### config.mk
export PLATFORM = asap7
export DESIGN_NAME = single_port_ram
export DESIGN_NICKNAME = d
export VERILOG_FILES = /design/src/rtl/single_port_ram.sv
export SDC_FILE = /design/constraint.sdc
export NUM_CORES = 1
export LEC_CHECK = 0
export BUFFER_PORTS_ARGS = -buffer_cell BUFx2_ASAP7_75t_R
export CORE_MARGIN = 1
export CORE_UTILIZATION = 25
export CORNER = BC
export DETAILED_ROUTE_END_ITERATION = 8
export GPL_TIMING_DRIVEN = 0
export SETUP_SLACK_MARGIN = 2.0
export SKIP_CTS_REPAIR_TIMING = 1
export SYNTH_ARGS = -nofsm -noshare
export SYNTH_HDL_FRONTEND = slang
export SYNTH_SLANG_ARGS = --single-unit
export TNS_END_PERCENT = 5
### constraint.sdc
# times in ps, capacitances in fF
create_clock -name clk -period 120 [get_ports clk]
set_input_delay 6 -clock clk [delete_from_list [all_inputs] [get_ports clk]]
set_output_delay 6 -clock clk [all_outputs]
set_load 5 [all_outputs]
### src/rtl/single_port_ram.sv
// Single-port synchronous RAM with a registered read port.
// One access per cycle on a shared address: a write wins over a read on the
// same edge and leaves data_out untouched. An active-high asynchronous reset
// clears every word and the output register immediately.
module single_port_ram #(
  parameter int DATA_WIDTH = 8,
  parameter int ADDR_WIDTH = 2
) (
  input  logic                  clk,
  input  logic                  rst,
  input  logic                  wr_en,
  input  logic                  rd_en,
  input  logic [DATA_WIDTH-1:0] data_in,
  input  logic [ADDR_WIDTH-1:0] address,
  output logic [DATA_WIDTH-1:0] data_out
);

  localparam int DEPTH = 2 ** ADDR_WIDTH;

  logic [DATA_WIDTH-1:0] mem_r [DEPTH];
  logic [DATA_WIDTH-1:0] data_out_r;
  logic                  wr_fire_s;
  logic                  rd_fire_s;

  // Decode the access for this edge: a write always takes the port, a read only when no write
  always_comb begin
    wr_fire_s = 1'b0;
    rd_fire_s = 1'b0;
    if (wr_en) begin
      wr_fire_s = 1'b1;
      rd_fire_s = 1'b0;
    end else begin
      wr_fire_s = 1'b0;
      rd_fire_s = rd_en;
    end
  end

  // Storage array: cleared at once by reset, full-word write otherwise
  always_ff @(posedge clk or posedge rst) begin
    if (rst) begin
      mem_r <= '{default: {DATA_WIDTH{1'b0}}};
    end else if (wr_fire_s) begin
      mem_r[address] <= data_in;
    end
  end

  // Read register: loads only on a read-only cycle, otherwise holds its last value
  always_ff @(posedge clk or posedge rst) begin
    if (rst) begin
      data_out_r <= {DATA_WIDTH{1'b0}};
    end else if (rd_fire_s) begin
      data_out_r <= mem_r[address];
    end
  end

  assign data_out = data_out_r;

endmodule

* Yosys cells after proc, flatten, opt, wreduce, memory -nomap -nowiden
Cells that the tools add are included.
Word-level totals: output and inout port bits 8, register bits after elaboration 40, logic and storage cells 17
Cells by class: order comparisons 2, bitwise logic cells 1, multiplexer cells 8, reduce and logical (&&, ||, !) cells 1
Operators by type and width (count):
- 32-bit bitwise mux | 1
- 8-bit two-way mux | 3
- 8-bit binary-select mux with 2-bit select | 1
- 8-bit demux with 2-bit select | 1
- 3-bit greater-or-equal comparator (second input constant) | 1
- 3-bit by 1-bit less-than comparator with 1-bit output (second input constant) | 1
- 2-bit inverter with 3-bit output | 1
- 1-bit two-way mux | 2
- 1-bit logical AND | 1

* Longest topological paths before layout
Gate-level depths: netlist of run 1.
depth in word-level cells 6, gate-level depth with buffers 5

* Worst setup path before layout of run 1
No wires, ideal clock.
path kind reg2reg, from register mem_r[10] in the netlist's numbering, to register data_out_r[2], in the netlist data_out[2], library setup time 14.7 ps, path slack 11.2 ps, cell stages (with the launch flop) 4, buffers on the path 0, required time 105.3 ps, data arrival time 94.1 ps, path through DFFASRHQNx1 -> NAND2x1 -> OA211x2 -> OA31x2
On the way: cells in the longest elaborated chain, start to end 3
RTL lines:
- start, declared | line 20 | logic [DATA_WIDTH-1:0] mem_r [DEPTH];
- start signal, assigned by index | line 43 | mem_r[address] <= data_in;
- 8-bit binary-select mux with 2-bit select | line 52 | data_out_r <= mem_r[address];
- 8-bit two-way mux (implied by the code) (2 in series) | line 52
- end signal, assigned | line 50 | data_out_r <= {DATA_WIDTH{1'b0}};
- end signal, assigned | line 52
- end, declared | line 21 | logic [DATA_WIDTH-1:0] data_out_r;
Every way passes these cells. The select of a mux whose other input is x is not followed. A chain may end at the register's enable or synchronous reset.

* Final worst setup path of run 1
from register data_out_r[7], in the netlist data_out[7], to output port data_out[7]
RTL lines:
- end, declared | line 15 | output logic [DATA_WIDTH-1:0] data_out
No word-level cell between the ends.

==> results.md, run 1 <==
* Final Hold Vio Count at 0
* Die ar. at 176.1 um^2
* Setup crit start kind: flip-flop
* Sw frac at 30.52%
* Share of post-route cells with drive strength above 1 at 38.49%
* NetSw at 0.4136 mW
* Antenna Nets Post-Route at 0
* Worst-path maximum fanout at 2
* PD cells at 34380 mW/mm^2
* Crit path capture type: output pin
* Cells on Worst Hold Path at 4
* Congestion Overflow GR at 0
* Nets at 305
* Final Max Slew Viols at 0
* CTS max path bufs at 2
* Syn Area/Cell at 0.1519 um^2
* Average wire per standard cell at 1.831 um
* Final Non-Filler Cells at 373
* Synth Cell Area at 31.76 um^2
* # IOs at 22
* Worst reg2reg path depth at 3
* Worst Max-Slew Pin Slew at 256.5 ps
* Die Y at 13.27 um
* Initial DRC Count at 51
* Area Growth Syn to Fin at 24.15%
* TritonCTS clock tree: built
* Peak supply drop at 0.01263 V
* Vias in the first global route at 1977
* Period utilization at 98.40%
* Cells after synthesis at 209
* Most frequent cells in the layout: DFFASRHQNx1 (40), TIEHIx1 (40), INVx1 (34)
* Worst-skew pair later-pin latency at 43 ps
* Pleak at 18.12 nW
* Die width at 13.27 um
* Core Box Area at 124.3 um^2
* Routed wl M4 at 45 um
* Synth cell types at 20
* Root Buffer: BUFx4
* Setup Viol. Count Final at 0
* Combinational share of power at 30.6%
* DR DRC count at 0
* Pint at 0.9417 mW
* PortBufs at 19
* Register share of total power at 45.1%
* Wl on M2 at 290 um
* Unrepaired setup endpoints after global routing: true
* Slew HR at 19.84%
* Sequential element share of the synthesized area at 47.75%
* DR WL M3 at 331 um
* Routability cong. at 0.5347
* Clk slew on worst S/H paths at 18 ps
* Highest Clock Rate at 8469 MHz
* CTS buffer count at 5
* FF-to-FF End: data_out[2]
* Synth Warn # at 1
* R2R Setup Slk at 5 ps
* Critical R2R Launch: mem_r[10]
* Vias at 2210
* Final worst setup slack at 1.917 ps
* Max-Cap Viols at 0
* Largest net degree at the start of global routing at 41
* Final WL at 683 um
* Clock network power share at 24.4%
* Via/cell ratio at 5.925
* Hold crit path type: in2reg
* H-tree depth at 2
* WP data required at 114 ps
* CTS sink cnt at 40
* Pre-CTS setup slack at -4.252 ps
* Critical path type: reg2out
* Status: finished clean
* Row count at 41
* TritonRoute pass-1 iters at 2
* Seq cells post-synth at 40
* Worst Path Arrival at 112 ps
* Clock skew at 1.968 ps
* Dpl cells at 349
* Hold-critical path endpoint: mem_r[2]
* Gr usage total at 4.594%
* Worst hold start: address[1]
* Post-route minimum period at 118.1 ps
* First-pass GRT wire length at 1011 um
* DP Wirelength at 451.3 um
* Initial Util at 25.54%
* Ant diodes at 0
-- routing by layer --
metal  up-vias  part of all wire (%)  global-route usage [%]
M1         820                     -                       -
M2        1268                    42                   10.67
M3         105                    48                   9.053
M4          17                   6.6                   1.484
M5           0                   2.3                   1.259
M6           0                     0                       0
M7           -                     0                       0
-- stage by stage --
stage               hold slack [ps]  power [mW]  TNS (ps)  area [um^2]  util (%)
floorplan                     10.88      0.9455         0        33.46         -
CTS                          -19.15       1.337    -2.684        38.05     30.61
detailed placement            26.57       1.015    -31.71        37.24     29.95
global placement              26.91       1.013    -27.19        37.24     29.95
global route                  2.283       1.394    -7.946        39.42     31.71
finish                        2.009       1.355         0        39.42     31.71
-- cell families after synthesis --
kind of cell	Yosys count	synth area share [%]
compound gates	72	26.45
buf+inv	49	10.79
flops	40	47.75
other cells	1	0.1377
simple gates	47	14.88
-- flip-flops by register name, indices dropped and copies added, names as in the netlist --
register,cells
data_out,8
mem_r,32
-- worst max path at each step --
stage / from / endpoint / depth (start not counted)
2_1_floorplan: mem_r[10] / data_out[2] / 3
5_1_grt: data_out[2] / data_out[2] / 2
6_report: data_out[7] / data_out[7] / 2
4_1_cts: data_out[1] / data_out[1] / 2
3_5_place_dp: address[0] / mem_r[26] / 5
3_3_place_gp: address[0] / mem_r[25] / 5
-- final cells by class --
| cell class | instances | area, um^2 |
|---|---|---|
| tap | 82 | 2.391 |
| multi-input combinational | 119 | 13.12 |
| fill | 585 | 84.91 |
| sequential | 40 | 15.16 |
| timing repair buffer | 36 | 2.756 |
| tie | 40 | 1.750 |
| inverter | 36 | 1.706 |
| clock buffer | 7 | 0.8165 |
| buffer | 13 | 1.720 |
-- synth_stat cells --
library cell	n	area, um^2
OA211x2	16	1.866
NAND2x1	24	2.100
BUFx6f	5	0.7290
BUFx3	2	0.1750
OA21x2	24	2.449
AND4x1	8	0.8165
BUFx2	4	0.2916
OA31x2	8	1.750
NAND2x2	3	0.4374
DFFASRHQNx1	40	15.16
AO21x1	16	1.400
NOR2x2	2	0.2916
INVx8	1	0.1458
BUFx12f	2	0.5249
OR3x1	9	0.7873
TIEHIx1	1	0.04374
INVx3	1	0.07290
AOI21x1	8	0.9331
INVx1	34	1.487
NAND3x2	1	0.2916
-- critical path, cell delays in order, from the launching register on --
cell and delay (ps):
DFFASRHQNx1 40, INVx1 11, BUFx3 18
-- power by group through the flow --
stage          clock network, mW  registers, mW  logic [mW]
6_report                   0.330          0.611       0.414
4_1_cts                    0.333          0.611       0.393
3_3_place_gp                   0          0.623       0.390
2_1_floorplan                  0          0.618       0.328
5_1_grt                    0.343          0.615       0.435
3_5_place_dp                   0          0.624       0.392
No activity file was read; power rests on OpenSTA's default activity.
==> inputs of run 2 (changes only) <==
--- a/config.mk
+++ b/config.mk
@@ -6,11 +6,14 @@
 export NUM_CORES = 1
 export LEC_CHECK = 0
 export BUFFER_PORTS_ARGS = -buffer_cell BUFx2_ASAP7_75t_R
+export CELL_PAD_IN_SITES_DETAIL_PLACEMENT = 1
+export CELL_PAD_IN_SITES_GLOBAL_PLACEMENT = 2
 export CORE_MARGIN = 1
 export CORE_UTILIZATION = 25
 export CORNER = BC
 export DETAILED_ROUTE_END_ITERATION = 8
 export GPL_TIMING_DRIVEN = 0
+export PLACE_DENSITY_LB_ADDON = 0.1
 export SETUP_SLACK_MARGIN = 2.0
 export SKIP_CTS_REPAIR_TIMING = 1
 export SYNTH_ARGS = -nofsm -noshare
==> results.md, run 2 (synthesis gave the netlist of run 1 again) <==
* Peak supply drop at 0.009335 V
* Share of post-route cells with drive strength above 1 at 38.28%
* Row count at 41
* CTS max path bufs at 2
* DR DRC count at 0
* Period utilization at 98.66%
* Final Hold Vio Count at 0
* Vias at 2207
* TritonCTS clock tree: built
* Clk slew on worst S/H paths at 18 ps
* Slowest stage delay, CP at 40 ps
* Top sig layer: M5
* Max FFs per register at 32
* First-pass GRT wire length at 1231 um
* Area Growth Syn to Fin at 23.88%
* Pleak at 18.04 nW
* DP Wirelength at 530 um
* Final Max Slew Viols at 0
* Wl on M2 at 378 um
* Die Y at 13.27 um
* Initial DRC Count at 38
* Area after DPL at 37.24 um^2
* Die ar. at 176.1 um^2
* Filler cell count in the final layout at 699
* Setup crit start kind: flip-flop
* Root Buffer: BUFx4
* Worst-path maximum fanout at 2
* Hold crit path type: in2reg
* Unrepaired setup endpoints after global routing: true
* Setup Viol. Count Final at 0
* Power Total at 1.361 mW
* CTS buffer count at 5
* Average wire per standard cell at 2.290 um
* Ant diodes at 0
* Final hold slack at 0.4778 ps
* Final instance area at 39.34 um^2
* Nets at 304
* Highest Clock Rate at 8447 MHz
* Bufs and invs on worst path at 2
* Routability cong. at 0.5116
* Clock skew at 1.970 ps
* Initial Util at 25.54%
* Post-route minimum period at 118.4 ps
* Antenna Nets Post-Route at 0
* TritonRoute pass-1 iters at 2
* Gr usage total at 5.912%
* WP data required at 114 ps
* PortBufs at 19
* Congestion Overflow GR at 0
* Most frequent cells in the layout: DFFASRHQNx1 (40), TIEHIx1 (40), INVx1 (34)
* Worst Path Arrival at 112 ps
* Worst-skew pair later-pin latency at 42 ps
* Status: finished clean
* H-tree depth at 2
* Worst Max-Slew Pin Slew at 262.0 ps
* Reg area at 15.16 um^2
* Core Box Area at 124.3 um^2
* Via/cell ratio at 5.933
* Die width at 13.27 um
* Slew HR at 18.14%
* Largest net degree at the start of global routing at 41
* Final WL at 852 um
* CP max-delay cell: DFFASRHQNx1
* Worst path cell trace: INVx1 -> BUFx3
* CTS sink cnt at 40
* Top reg by flops: mem_r
* DR WL M3 at 424 um
* Crit path capture type: output pin
* Critical path type: reg2out
* Vias in the first global route at 2083
* Max-Cap Viols at 0
* PD cells at 34600 mW/mm^2
* Crit-path leading delay family: flip-flops
* Area of the multi-input gates at 13.12 um^2
* Routed wl M4 at 32 um
* # IOs at 22
-- run 2: cell types whose count changed in the layout (fill, tap and decap cells not counted) --
cell	before	now
BUFx3	11	10
-- run 2: per-stage QoR --
stage	instances	setup WS [ps]	util, %	TNS (ps)
after detailed placement	349	-10.44	29.95	-124.1
after floorplan	248	11.19	-	0
final	372	1.614	31.64	0
after global placement	349	-9.793	29.95	-107.0
after CTS	356	-3.081	30.61	-13.34
after global routing	372	-4.886	31.64	-18.92
-- run 2: metal layers --
metal / vias to the layer above / global-route usage, %
M1: 818 / -
M2: 1306 / 13.77
M3: 67 / 11.88
M4: 16 / 1.709
M5: 0 / 1.469
M6: 0 / 0
M7: - / 0
-- run 2: path summary, 6_finish.rpt --
check	startpoint	end	slack, ps	cells after the start
worst max-delay path	data_out[5]	data_out[5]	2	2
worst min-delay path	address[1]	mem_r[2]	0.5	4
worst max register to register	mem_r[10]	data_out[2]	5	3
worst min register to register	mem_r[15]	mem_r[15]	41	1
max in group asynchronous	rst	data_out[1]	51	2
min in group asynchronous	rst	mem_r[21]	28	2
-- run 2: final cells by class --
| class | instances | area share [%] |
|---|---|---|
| inverters | 36 | 4.337 |
| flip-flops and latches | 40 | 38.55 |
| well taps | 82 | 6.079 |
| clock buffers | 7 | 2.076 |
| repair buffers | 35 | 6.783 |
| multi-input cells | 119 | 33.36 |
| plain buffers | 13 | 4.374 |
| tie cells | 40 | 4.448 |
-- run 2: worst min-delay path, stage by stage --
cell     delay [ps]
BUFx6f           12
NAND3x2          19
NAND2x1           8
OA21x2           12
-- run 2: report_power, final --
part | internal [mW] | leakage [nW] | total, mW | switching (mW)
logic | 0.207 | 12.5 | 0.414 | 0.207
clock network | 0.167 | 0.652 | 0.336 | 0.169
registers | 0.565 | 4.93 | 0.611 | 0.0463
total | 0.939 | 18.0 | 1.36 | 0.422
